==> src/rtl/quiz_round_controller_if.sv <==
// Signal bundle between the quiz host/player panel and the round controller.
// The master side owns the buttons; the slave side (the controller) owns the display/result outputs.
interface quiz_round_controller_if;
  logic       host_start;
  logic       host_clear;
  logic [3:0] buzz;
  logic [9:0] count_out;
  logic       error_flag;
  logic [1:0] winner;
  logic       winner_valid;

  modport master (
    output host_start, host_clear, buzz,
    input  count_out, error_flag, winner, winner_valid
  );

  modport slave (
    input  host_start, host_clear, buzz,
    output count_out, error_flag, winner, winner_valid
  );
endinterface

==> src/rtl/quiz_round_controller.sv <==
// One answer round of the quiz buzzer: button conditioning, buzz arbitration,
// per-second countdown and early-press foul detection feeding the scan display.
module quiz_round_controller #(
  parameter int unsigned TICK_DIV    = 50000000,
  parameter int unsigned ANSWER_TIME = 30
) (
  input  logic                  clk_50M,
  input  logic                  rst_n,
  quiz_round_controller_if.slave bus
);

  localparam int unsigned PRESC_W     = (TICK_DIV > 1) ? $clog2(TICK_DIV) : 1;
  localparam logic [PRESC_W-1:0] PRESC_LAST = PRESC_W'(TICK_DIV - 1);
  localparam logic [9:0]         COUNT_INIT = 10'(ANSWER_TIME);

  typedef enum logic [2:0] {
    S_IDLE    = 3'd0,
    S_RUN     = 3'd1,
    S_LOCK    = 3'd2,
    S_FOUL    = 3'd3,
    S_TIMEOUT = 3'd4
  } state_t;

  // Button bit layout: [5] host_clear, [4] host_start, [3:0] buzz.
  logic [5:0] btn_raw;
  logic [5:0] btn_meta;
  logic [5:0] btn_sync;
  logic [5:0] btn_prev;
  logic [5:0] btn_rise;

  assign btn_raw = {bus.host_clear, bus.host_start, bus.buzz};

  // NOTE: sequential state uses non-blocking assignments so every flop samples
  // the pre-edge value of its neighbours; blocking here would collapse the chain.
  // Resetting to all 1s makes a button held through reset look already-pressed.
  always_ff @(posedge clk_50M or negedge rst_n) begin
    if (!rst_n) begin
      btn_meta <= '1;
      btn_sync <= '1;
      btn_prev <= '1;
    end else begin
      btn_meta <= btn_raw;
      btn_sync <= btn_meta;
      btn_prev <= btn_sync;
    end
  end

  assign btn_rise = btn_sync & ~btn_prev;

  logic       clear_rise;
  logic       start_rise;
  logic [3:0] buzz_rise;
  logic       buzz_any;
  logic [1:0] buzz_idx;

  assign clear_rise = btn_rise[5];
  assign start_rise = btn_rise[4];
  assign buzz_rise  = btn_rise[3:0];
  assign buzz_any   = |buzz_rise;

  // NOTE: every combinational output gets a default first, so no path leaves
  // it unassigned and no latch is inferred.
  always_comb begin
    buzz_idx = 2'd0;
    for (int i = 3; i >= 0; i--) begin
      if (buzz_rise[i]) buzz_idx = 2'(i);
    end
  end

  state_t             state_q;
  logic [PRESC_W-1:0] presc_q;
  logic [9:0]         count_q;
  logic               error_q;
  logic [1:0]         winner_q;
  logic               valid_q;

  always_ff @(posedge clk_50M or negedge rst_n) begin
    if (!rst_n) begin
      state_q  <= S_IDLE;
      presc_q  <= '0;
      count_q  <= COUNT_INIT;
      error_q  <= 1'b0;
      winner_q <= 2'd0;
      valid_q  <= 1'b0;
    end else if (clear_rise) begin
      state_q  <= S_IDLE;
      presc_q  <= '0;
      count_q  <= COUNT_INIT;
      error_q  <= 1'b0;
      winner_q <= 2'd0;
      valid_q  <= 1'b0;
    end else begin
      unique case (state_q)
        S_IDLE: begin
          count_q <= COUNT_INIT;
          if (buzz_any) begin
            state_q  <= S_FOUL;
            winner_q <= buzz_idx;
            valid_q  <= 1'b1;
            error_q  <= 1'b1;
          end else if (start_rise) begin
            state_q <= S_RUN;
            presc_q <= '0;
          end
        end

        S_RUN: begin
          if (buzz_any) begin
            // Buzz beats a coinciding tick: the displayed time freezes as-is.
            state_q  <= S_LOCK;
            winner_q <= buzz_idx;
            valid_q  <= 1'b1;
          end else if (presc_q == PRESC_LAST) begin
            presc_q <= '0;
            if (count_q <= 10'd1) begin
              count_q <= 10'd0;
              state_q <= S_TIMEOUT;
            end else begin
              count_q <= count_q - 10'd1;
            end
          end else begin
            presc_q <= presc_q + 1'b1;
          end
        end

        S_LOCK, S_FOUL, S_TIMEOUT: begin
          // Result stays on display until the host clears the round.
        end

        default: begin
          state_q  <= S_IDLE;
          presc_q  <= '0;
          count_q  <= COUNT_INIT;
          error_q  <= 1'b0;
          winner_q <= 2'd0;
          valid_q  <= 1'b0;
        end
      endcase
    end
  end

  assign bus.count_out    = count_q;
  assign bus.error_flag   = error_q;
  assign bus.winner       = winner_q;
  assign bus.winner_valid = valid_q;

endmodule

==> src/flat_wrapper.sv <==
// flat-port wrapper written by rule: the top's interface ports become plain ports
module quiz_round_controller_flat 
#(
  parameter int unsigned TICK_DIV    = 50000000,
  parameter int unsigned ANSWER_TIME = 30
)
  (clk_50M, rst_n, bus_host_start, bus_host_clear, bus_buzz, bus_count_out, bus_error_flag, bus_winner, bus_winner_valid);
  quiz_round_controller_if bus_i ();
  input  logic clk_50M;
  input  logic rst_n;
  input wire logic [$bits(bus_i.host_start)-1:0] bus_host_start;
  input wire logic [$bits(bus_i.host_clear)-1:0] bus_host_clear;
  input wire logic [$bits(bus_i.buzz)-1:0] bus_buzz;
  output wire logic [$bits(bus_i.count_out)-1:0] bus_count_out;
  output wire logic [$bits(bus_i.error_flag)-1:0] bus_error_flag;
  output wire logic [$bits(bus_i.winner)-1:0] bus_winner;
  output wire logic [$bits(bus_i.winner_valid)-1:0] bus_winner_valid;
  assign bus_i.host_start = bus_host_start;
  assign bus_i.host_clear = bus_host_clear;
  assign bus_i.buzz = bus_buzz;
  assign bus_count_out = bus_i.count_out;
  assign bus_error_flag = bus_i.error_flag;
  assign bus_winner = bus_i.winner;
  assign bus_winner_valid = bus_i.winner_valid;
  quiz_round_controller #(.TICK_DIV(TICK_DIV), .ANSWER_TIME(ANSWER_TIME)) u_core (.clk_50M(clk_50M), .rst_n(rst_n), .bus(bus_i));
endmodule
==> config.mk <==
export PLATFORM = asap7
export DESIGN_NAME = quiz_round_controller_flat
export DESIGN_NICKNAME = d
export VERILOG_FILES = /design/src/rtl/quiz_round_controller_if.sv /design/src/rtl/quiz_round_controller.sv /design/src/flat_wrapper.sv
export SDC_FILE = /design/constraint.sdc
export NUM_CORES = 1
export LEC_CHECK = 0
export BUFFER_PORTS_ARGS = -buffer_cell BUFx2_ASAP7_75t_R
export CAP_MARGIN = 40
export CORE_MARGIN = 1
export CORE_UTILIZATION = 55
export CORNER = BC
export CTS_CLUSTER_DIAMETER = 40
export CTS_CLUSTER_SIZE = 8
export DETAILED_ROUTE_END_ITERATION = 6
export GPL_TIMING_DRIVEN = 0
export PLACE_DENSITY = 0.75
export SYNTH_ARGS = -nofsm -noshare
export SYNTH_HDL_FRONTEND = slang
export SYNTH_SLANG_ARGS = --single-unit
==> constraint.sdc <==
# times in ps, capacitances in fF
create_clock -name clk_50M -period 670 [get_ports clk_50M]
set_clock_uncertainty 15 [all_clocks]
set_input_delay 134 -clock clk_50M [delete_from_list [all_inputs] [get_ports clk_50M]]
set_output_delay 134 -clock clk_50M [all_outputs]
set_load 1 [all_outputs]
# Word-level counts from Yosys, hierarchy flattened
# Cells that the tools add are included.
# Widths: inputs -> output; s select.
word_totals:
  register_bits: 61
  inputBits: 8
  output_inout_bits: 14
  word_cells: 70
op_classes:
  add_sub_neg: 2
  magnitude_cmp: 1
  n_eq_ne: 16
  n_mux: 30
  bitwise_logic: 2
  reduce_logical: 10
ops:
  columns: ["op", "n"]
  rows:
  - ["$mux 26", 5]
  - ["$pmux 26 s3", 1]
  - ["$mux 10", 4]
  - ["$add 26x1->26 const B", 1]
  - ["$eq 26x26->1 const B", 1]
  - ["$pmux 10 s2", 1]
  - ["$mux 3", 6]
  - ["$mux 2", 6]
  - ["$ne 3x1->1 const B", 4]
  - ["$ne 4x1->1 const B", 3]
  - ["$le 10x1->1 const B", 1]
  - ["$sub 10x1->10 const B", 1]
  - ["$pmux 3 s3", 1]
  - ["$reduce_and 4->1", 2]
  - ["$reduce_or 4->1", 2]
  - ["$and 6x6->6", 1]
  - ["$eq 3x2->1 const B", 2]
  - ["$ne 3x2->1 const B", 2]
  - ["$not 6->6", 1]
  - ["$ne 2x1->1 const B", 2]
  - ["$pmux 1 s2", 2]
  - ["$pmux 2 s2", 1]
  - ["$reduce_and 2->1", 2]
  - ["$eq 3x1->1 const B", 1]
  - ["6 further kinds", 8]

# Depth between registers and ports, before layout
# Gate-level depths: netlist of the first run.
logic_depth:
  depth_word: 9
  mapped_depth: 7
  mapped_depth_nobuf: 6

# Worst setup path before layout of the first run
# No wires, ideal clock.
synth_timing:
  path_type: "register -> register"
  start: "register u_core.presc_q[4]"
  end: "register u_core.presc_q[20]"
  setup_ps: 14.5
  t_arrival_ps: 222.2
  required_ps: 640.5
  path_slack_ps: 418.3
  path_stages_with_launch: 8
  path_buffers: 1
  synth_period_minus_slack_ps: 251.7
  cell_sequence: "DFFASRHQNx1 > OR4x1 > OR3x2 > OR5x1 > OR3x1 > BUFx6f > XOR2x2 > AND2x4"
synth_between:
  elab_chain_cells: 5
  elab_cells_between_ends: 6
  classes_between: "1 x add/sub; 1 x eq/ne; 4 x mux"
synth_rtl:
  columns: ["element", "line_no", "rtl"]
  rows:
  - ["start, declared", "quiz_round_controller.sv:71", "logic [PRESC_W-1:0] presc_q;"]
  - ["start signal, assigned", "quiz_round_controller.sv:122", "presc_q <= presc_q + 1'b1;"]
  - ["$add 26x1->26 or $eq 26x26->1 (tied branches)", "quiz_round_controller.sv:122, quiz_round_controller.sv:113", null]
  - ["$mux 26 (*)", "quiz_round_controller.sv:113", "end else if (presc_q == PRESC_LAST) begin"]
  - ["$mux 26 (*)", "quiz_round_controller.sv:108", "if (buzz_any) begin"]
  - ["$pmux 26 s3 (*)", "quiz_round_controller.sv:93", "unique case (state_q)"]
  - ["$mux 26 (*)", "quiz_round_controller.sv:85", "end else if (clear_rise) begin"]
# Mark *: on every way between the ends. The rest lies on a longest branch, timed or not. The select of a mux whose other input is x is not followed.
# A chain may end at the register's enable or synchronous reset.

# Final worst setup path of the first run
layout_timing:
  start: "register u_core.count_q[0], in the netlist u_core.bus.count_out[0]"
  end: "output port bus_count_out[0]"
layout_rtl:
  columns: ["element", "line_no", "rtl"]
  rows:
  - ["start, declared", "quiz_round_controller.sv:72", "logic [9:0] count_q;"]
  - ["start signal, assigned", "quiz_round_controller.sv:119", "count_q <= count_q - 10'd1;"]
  - ["end, declared", "flat_wrapper.sv:14", "output wire logic [$bits(bus_i.count_out)-1:0] bus_count_out;"]
# No word-level cell between the ends.

==> reports/qor.csv, run 1 <==
stage,metric,value,unit
cells_and_area,Final nets,393,
critical_path,Worst EP arrival,137,ps
synth,"Distinct cells, synth",36,
global_route,largest net degree at the start of global routing,39,
global_route,global-route wire length before repair,1260,um
routing,vias,3008,
floorplanning,initial core utilization,56.2,%
hold_path,class of the tightest hold or removal check,register to register,
critical_path,R2R depth,7,
clocking,clock buffer count from CTS,9,
floorplanning,Rows,33,
routing,vias per std cell,6.60,
timing,Final setup viols,0,
clocking,Skew-Pair Late Insertion Delay,48,ps
clocking,CTS Buffer Depth,2,
placement,post-DP HPWL,544,um
timing,Worst Tran Pin Value,135,ps
critical_path,crit path launch,u_core.bus.count_out[0]$_DFFE_PN0P_,
synth,Syn Inst Count,292,
routing,WL M3,377,um
cells_and_area,Area Overhead vs Synth,19.3,%
power_and_ir_drop,PwrDens,6520,nW/um^2
clocking,root buf cell,BUFx2,
routing,initial DRC count,78,
clocking,CTS tree,built,
synth,sequential-to-total area share from yosys stat,51.5,%
cells_and_area,ANT cells,0,
routing,Residual DRC,0,
timing,Slew HR,57.7,%
timing,TNS Setup,0,ps
timing,Fmax achieved,3500,MHz
global_route,global route overflow,0,
critical_path,CP Capture Type,primary output,
routing,wl on M2,284,um
synth,Synth area leaders,"DFFASRHQNx1, OAI21x1, AND3x1",
synth,Ys Warns,1,
floorplanning,I/O pin cnt,22,
critical_path,R2R Setup Slk,403,ps
power_and_ir_drop,sw frac,44.3,%
critical_path,stages on the worst setup path,2,
critical_path,Critical Path End,bus_count_out[0],
routing,drt first pass iters,3,
critical_path,CP max stage cell,DFFASRHQNx1,
synth,share of the synthesized area in the top cell type,51.5,%
critical_path,crit path cell chain,INVx1 > BUFx2,
critical_path,"Largest stage delay, worst path",56,ps
power_and_ir_drop,logic gate share of total power,38.0,%
cells_and_area,layout cell share with drive strength beyond 1,25.1,%
floorplanning,Die Ht,11.0,um
power_and_ir_drop,Psw,155,uW
global_route,vias in the first global route,2853,
clocking,"Gates resized, CTS repair",0,
critical_path,Worst R2R Start,u_core.presc_q[4]$_DFFE_PN0P_,
clocking,Post CTS Setup Buffer Count,0,
floorplanning,core outline area,79.9,um^2
critical_path,path type of the worst setup path,register to primary output,
clocking,htree depth,3,
synth,"area leader, netlist",DFFASRHQNx1,
synth,syn avg cell area,0.154,um^2
critical_path,startpoint types,register,
clocking,Clock transition at path regs,31,ps
cells_and_area,post-route cell area,53.6,um^2
global_route,GR Util All Layers,7.89,%
critical_path,CP max FO,4,
power_and_ir_drop,Sequential Power Share,35.4,%
timing,period utilisation layout,42.6,%
clocking,hold_buf cts,0,
routing,post-DR wirelength/cell,1.63,um
outcome,outcome,completed,
routing,M4 routed WL,62,um
timing,post-route minimum period,286,ps
timing,final number of hold-violating endpoints,0,
critical_path,data required time of the critical path,521,ps
timing,RSZ-0062 raised after global routing,false,
placement,count of input and output buffers,21,
placement,GPL Wtd Cong,0.533,
cells_and_area,"commonest non-fill, non-tap cells in the layout","DFFASRHQNx1, TIEHIx1, BUFx2",
routing,total wire length,743,um
cells_and_area,Fillers,440,
run,max cap viols,0,
critical_path,crit-path leading delay family,flip-flops,
synth,Netlist Area Pre-Place,44.9,um^2
timing,Max Slew Vio Count,0,
placement,DP Area,51.3,um^2
clocking,Num Clock Sinks,61,
routing,remaining antenna violation count after routing,0,
critical_path,worst path buffer plus inverter count,2,
power_and_ir_drop,Clk pwr share,26.5,%
power_and_ir_drop,Leakage,23.2,nW
critical_path,Worst R2R End,u_core.presc_q[20]$_DFFE_PN0P_,
synth,Synth Register Bits,61,
power_and_ir_drop,internal power,195,uW
floorplanning,Die X,11.0,um
floorplanning,die area,122,um^2
power_and_ir_drop,Worst VDD drop,1680,uV
-- worst min path at each step --
stage | startpoint | to | cells after the start
2_1_floorplan | u_core.btn_meta[0]$_DFF_PN1_ | u_core.btn_sync[0]$_DFF_PN1_ | 1
3_3_place_gp | u_core.btn_meta[0]$_DFF_PN1_ | u_core.btn_sync[0]$_DFF_PN1_ | 1
3_5_place_dp | u_core.btn_meta[1]$_DFF_PN1_ | u_core.btn_sync[1]$_DFF_PN1_ | 1
4_1_cts | u_core.btn_meta[4]$_DFF_PN1_ | u_core.btn_sync[4]$_DFF_PN1_ | 1
5_1_grt | u_core.btn_meta[4]$_DFF_PN1_ | u_core.btn_sync[4]$_DFF_PN1_ | 1
6_report | u_core.btn_meta[4]$_DFF_PN1_ | u_core.btn_sync[4]$_DFF_PN1_ | 1
-- routing by layer --
metal | vias up | track usage, % | share of wire [%]
M1 | 1146 | - | -
M6 | 0 | 0 | 0
M5 | 0 | 2.70 | 2.6
M7 | - | 0 | 0
M2 | 1695 | 17.3 | 38
M4 | 20 | 2.46 | 8.3
M3 | 147 | 16.2 | 51
-- sequential cells by signal (all words and copies together), names as in the netlist --
signal                   cells
u_core.btn_meta              6
u_core.btn_prev              6
u_core.bus.count_out        10
u_core.bus.winner_valid      1
u_core.bus.error_flag        1
u_core.btn_sync              6
u_core.presc_q              26
u_core.bus.winner            2
u_core.state_q               3
-- logic make-up after synthesis --
kind of cell	count (synthesis)	synth area share, %
other	1	0.0974
AOI/OAI and AO/OA	71	18.3
DFF	61	51.5
xor gates and xnor gates	8	2.86
and+or+nand+nor	106	21.9
buffers and inverters	45	5.39
-- worst reg2reg max path: cells and delay by family (launching register included) --
kind          cells  stage delay [ps]
xor+xnor          1               27
buf+inv           1               17
flops             1               56
simple gates      5              139
-- Yosys cell counts --
master / n
AO31x2: 1
OAI21x1: 17
BUFx3: 3
AOI21x1: 7
NAND2x1: 15
AND3x2: 1
OA211x2: 5
AO21x2: 1
NOR2x1: 7
OA21x2: 6
OR5x1: 1
AND4x1: 6
TIEHIx1: 1
BUFx2: 5
OR4x1: 13
AO21x1: 17
OR4x2: 1
OR3x1: 17
AO211x2: 1
OA31x2: 1
AOI22x1: 3
XOR2x2: 6
XNOR2x2: 2
AND2x4: 1
AND3x1: 22
OR2x2: 5
BUFx6f: 1
DFFASRHQNx1: 61
NAND3x1: 1
INVx1: 31
AND5x1: 1
AO22x1: 7
AO32x1: 5
AND2x2: 13
INVx2: 5
OR3x2: 2
-- area by class of cell --
cell class / count / area [um^2] / share of cell area [%]
inverters: 36 / 1.65 / 3.08
well taps: 66 / 1.92 / 3.59
plain buffers: 9 / 0.773 / 1.44
tie cells: 61 / 2.67 / 4.98
flip-flops and latches: 61 / 23.1 / 43.2
clock inverters: 7 / 1.60 / 2.99
repair buffers: 22 / 1.85 / 3.46
multi-input cells: 185 / 19.3 / 36.0
clock buffers: 9 / 0.656 / 1.23
-- per-stage QoR --
stage / total power, mW / utilization, % / hold slack, ps / setup slack (ps) / cells
after floorplan: 0.233 / - / 15.8 / 418 / 352
after global placement: 0.257 / 63.8 / 15.9 / 391 / 439
after detailed placement: 0.259 / 64.2 / 16.3 / 412 / 440
after CTS: 0.351 / 67.1 / 12.9 / 383 / 456
after global routing: 0.363 / 67.1 / 12.7 / 377 / 456
final: 0.349 / 67.1 / 12.9 / 384 / 456
-- power groups by stage --
stage                     logic [mW]  registers (mW)  clock network [mW]
after detailed placement       0.133           0.127                   0
after global placement         0.130           0.127                   0
final                          0.133           0.124              0.0926
after floorplan                0.108           0.125                   0
after global routing           0.139           0.125              0.0992
after CTS                      0.133           0.124              0.0939
Note: power is estimated with default switching activity, not from simulation.
==> run 2: changes to the inputs <==
- PLACE_DENSITY: 0.75 -> 0.78
- clock period: 670 -> 260 ps (I/O delays scaled with it)
==> reports/qor.csv, run 2 (synthesis results as in run 1) <==
stage,metric,value,unit
floorplanning,Die X,11.0,um
routing,vias,3154,
cells_and_area,"commonest non-fill, non-tap cells in the layout","DFFASRHQNx1, TIEHIx1, BUFx2",
critical_path,Worst R2R Start,u_core.presc_q[6]$_DFFE_PN0P_,
power_and_ir_drop,Worst VDD drop,4720,uV
power_and_ir_drop,Psw,376,uW
timing,Max Slew Vio Count,0,
critical_path,CP max stage cell,DFFASRHQNx1,
clocking,Skew-Pair Late Insertion Delay,46,ps
clocking,CTS Buffer Depth,2,
floorplanning,Die Ht,11.0,um
cells_and_area,ANT cells,0,
routing,initial DRC count,90,
placement,GPL Wtd Cong,0.526,
cells_and_area,Post-Route Utilization,68.7,%
timing,post-route minimum period,256,ps
power_and_ir_drop,PwrDens,17100,nW/um^2
critical_path,startpoint types,register,
clocking,htree depth,3,
floorplanning,I/O pin cnt,22,
cells_and_area,layout cell share with drive strength beyond 1,30.0,%
critical_path,path type of the worst setup path,register to register,
timing,post-route setup slack,4.07,ps
clocking,clock buffer count from CTS,9,
clocking,CTS tree,built,
placement,count of input and output buffers,21,
timing,final number of hold-violating endpoints,0,
power_and_ir_drop,Leakage,25.5,nW
routing,vias per std cell,6.57,
timing,Worst Tran Pin Value,101,ps
timing,Fmax achieved,3910,MHz
hold_path,class of the tightest hold or removal check,primary input to asynchronous set/reset pin,
cells_and_area,Fillers,422,
clocking,Num Clock Sinks,61,
routing,drt first pass iters,4,
cells_and_area,max FFs per register,26,
outcome,outcome,completed,
floorplanning,initial core utilization,56.2,%
clocking,Clock transition at path regs,25,ps
placement,Setup WS pre-CTS,1.16,ps
critical_path,CP Capture Type,register,
critical_path,crit path launch,u_core.presc_q[6]$_DFFE_PN0P_,
routing,remaining antenna violation count after routing,0,
global_route,GR Util All Layers,7.87,%
power_and_ir_drop,logic gate share of total power,39.8,%
placement,post-DP HPWL,542,um
run,max cap viols,0,
critical_path,data required time of the critical path,278,ps
floorplanning,core outline area,79.9,um^2
clocking,root buf cell,BUFx2,
critical_path,Worst EP arrival,274,ps
global_route,global-route wire length before repair,1260,um
power_and_ir_drop,sw frac,40.1,%
routing,Residual DRC,0,
critical_path,CP max FO,9,
cells_and_area,Final nets,417,
routing,post-DR wirelength/cell,1.58,um
critical_path,"Largest stage delay, worst path",52,ps
routing,total wire length,760,um
global_route,global route overflow,0,
timing,period utilisation layout,98.4,%
critical_path,crit path cell chain,OR4x1 > OR3x2 > OR5x1 > OR3x1 > BUFx6f > XOR2x2 > AND2x4,
timing,Final setup viols,0,
cells_and_area,"Most flops, register",u_core.presc_q,
power_and_ir_drop,internal power,562,uW
timing,Slew HR,68.6,%
cells_and_area,Area Overhead vs Synth,22.2,%
floorplanning,Rows,33,
floorplanning,die area,122,um^2
power_and_ir_drop,Clk pwr share,26.8,%
global_route,largest net degree at the start of global routing,35,
global_route,vias in the first global route,2801,
power_and_ir_drop,Sequential Power Share,33.4,%
## run 2: cell count changes in the layout (fill, tap and decap cells not counted), sizes merged
cell / before / now
CKINVDC: 4 / 0
BUF: 40 / 67
INV: 39 / 40
## run 2: worst paths after layout
kind	depth (start not counted)	endpoint	slack, ps
setup / recovery	7	u_core.presc_q[20]$_DFFE_PN0P_	4
hold / removal	1	u_core.presc_q[18]$_DFFE_PN0P_	3
setup reg to reg	7	u_core.presc_q[20]$_DFFE_PN0P_	4
hold reg to reg	1	u_core.btn_sync[0]$_DFF_PN1_	14
max in group asynchronous	2	u_core.btn_sync[3]$_DFF_PN1_	142
min in group clk_50M	3	u_core.btn_meta[5]$_DFF_PN1_	11
## run 2: per-stage QoR
stage / cells / instance area, um^2 / hold slack [ps] / TNS [ps] / power, mW
2_1_floorplan: 352 / 47.5 / 11.2 / 0 / 0.600
3_3_place_gp: 439 / 51.0 / 16.1 / 0 / 0.661
3_5_place_dp: 440 / 51.3 / 16.3 / 0 / 0.666
4_1_cts: 472 / 54.1 / 5.80 / 0 / 0.919
5_1_grt: 480 / 54.9 / 3.52 / -1.66 / 0.969
6_report: 480 / 54.9 / 2.74 / 0 / 0.938
## run 2: cell type report
| type | count | area (um^2) | share of cell area (%) |
|---|---|---|---|
| plain buffers | 9 | 0.802 | 1.46 |
| clock buffers | 12 | 1.20 | 2.18 |
| well taps | 66 | 1.92 | 3.51 |
| inverters | 36 | 1.66 | 3.03 |
| multi-input cells | 185 | 19.4 | 35.3 |
| tie cells | 61 | 2.67 | 4.86 |
| repair buffers | 46 | 3.78 | 6.88 |
| clock inverters | 4 | 0.350 | 0.638 |
| flip-flops and latches | 61 | 23.1 | 42.1 |
## run 2: repair_timing
action / in CTS / in global routing
pin swaps: 1 / 2
endpoints found under the setup margin: 1 / 12
setup buffers: 4 / 8
hold buffers: 12 / 0
resized for setup: 0 / 3
hold endpoints to repair: 6 / 0
## run 2: per-layer routing
metal	track usage, %	vias to the layer above	part of all wire [%]	wire length, um
M1	-	1194	-	-
M2	17.6	1769	38	288
M3	16.0	173	51	390
M4	2.83	18	8.7	66
M5	2.08	0	2.0	15
M6	0	0	0	0
M7	0	-	0	0
## run 2: critical path: cells and delay by family (launching register included)
| family | cells | cell delay, ps |
|---|---|---|
| DFF | 1 | 52 |
| xor gates and xnor gates | 1 | 26 |
| and+or+nand+nor | 5 | 133 |
| buffers and inverters | 1 | 17 |
## run 2: power groups by stage
stage	logic, mW	clock network (mW)	registers [mW]
final	0.373	0.251	0.314
after global routing	0.389	0.264	0.316
after CTS	0.349	0.252	0.317
after detailed placement	0.339	0	0.327
after global placement	0.334	0	0.327
after floorplan	0.277	0	0.322
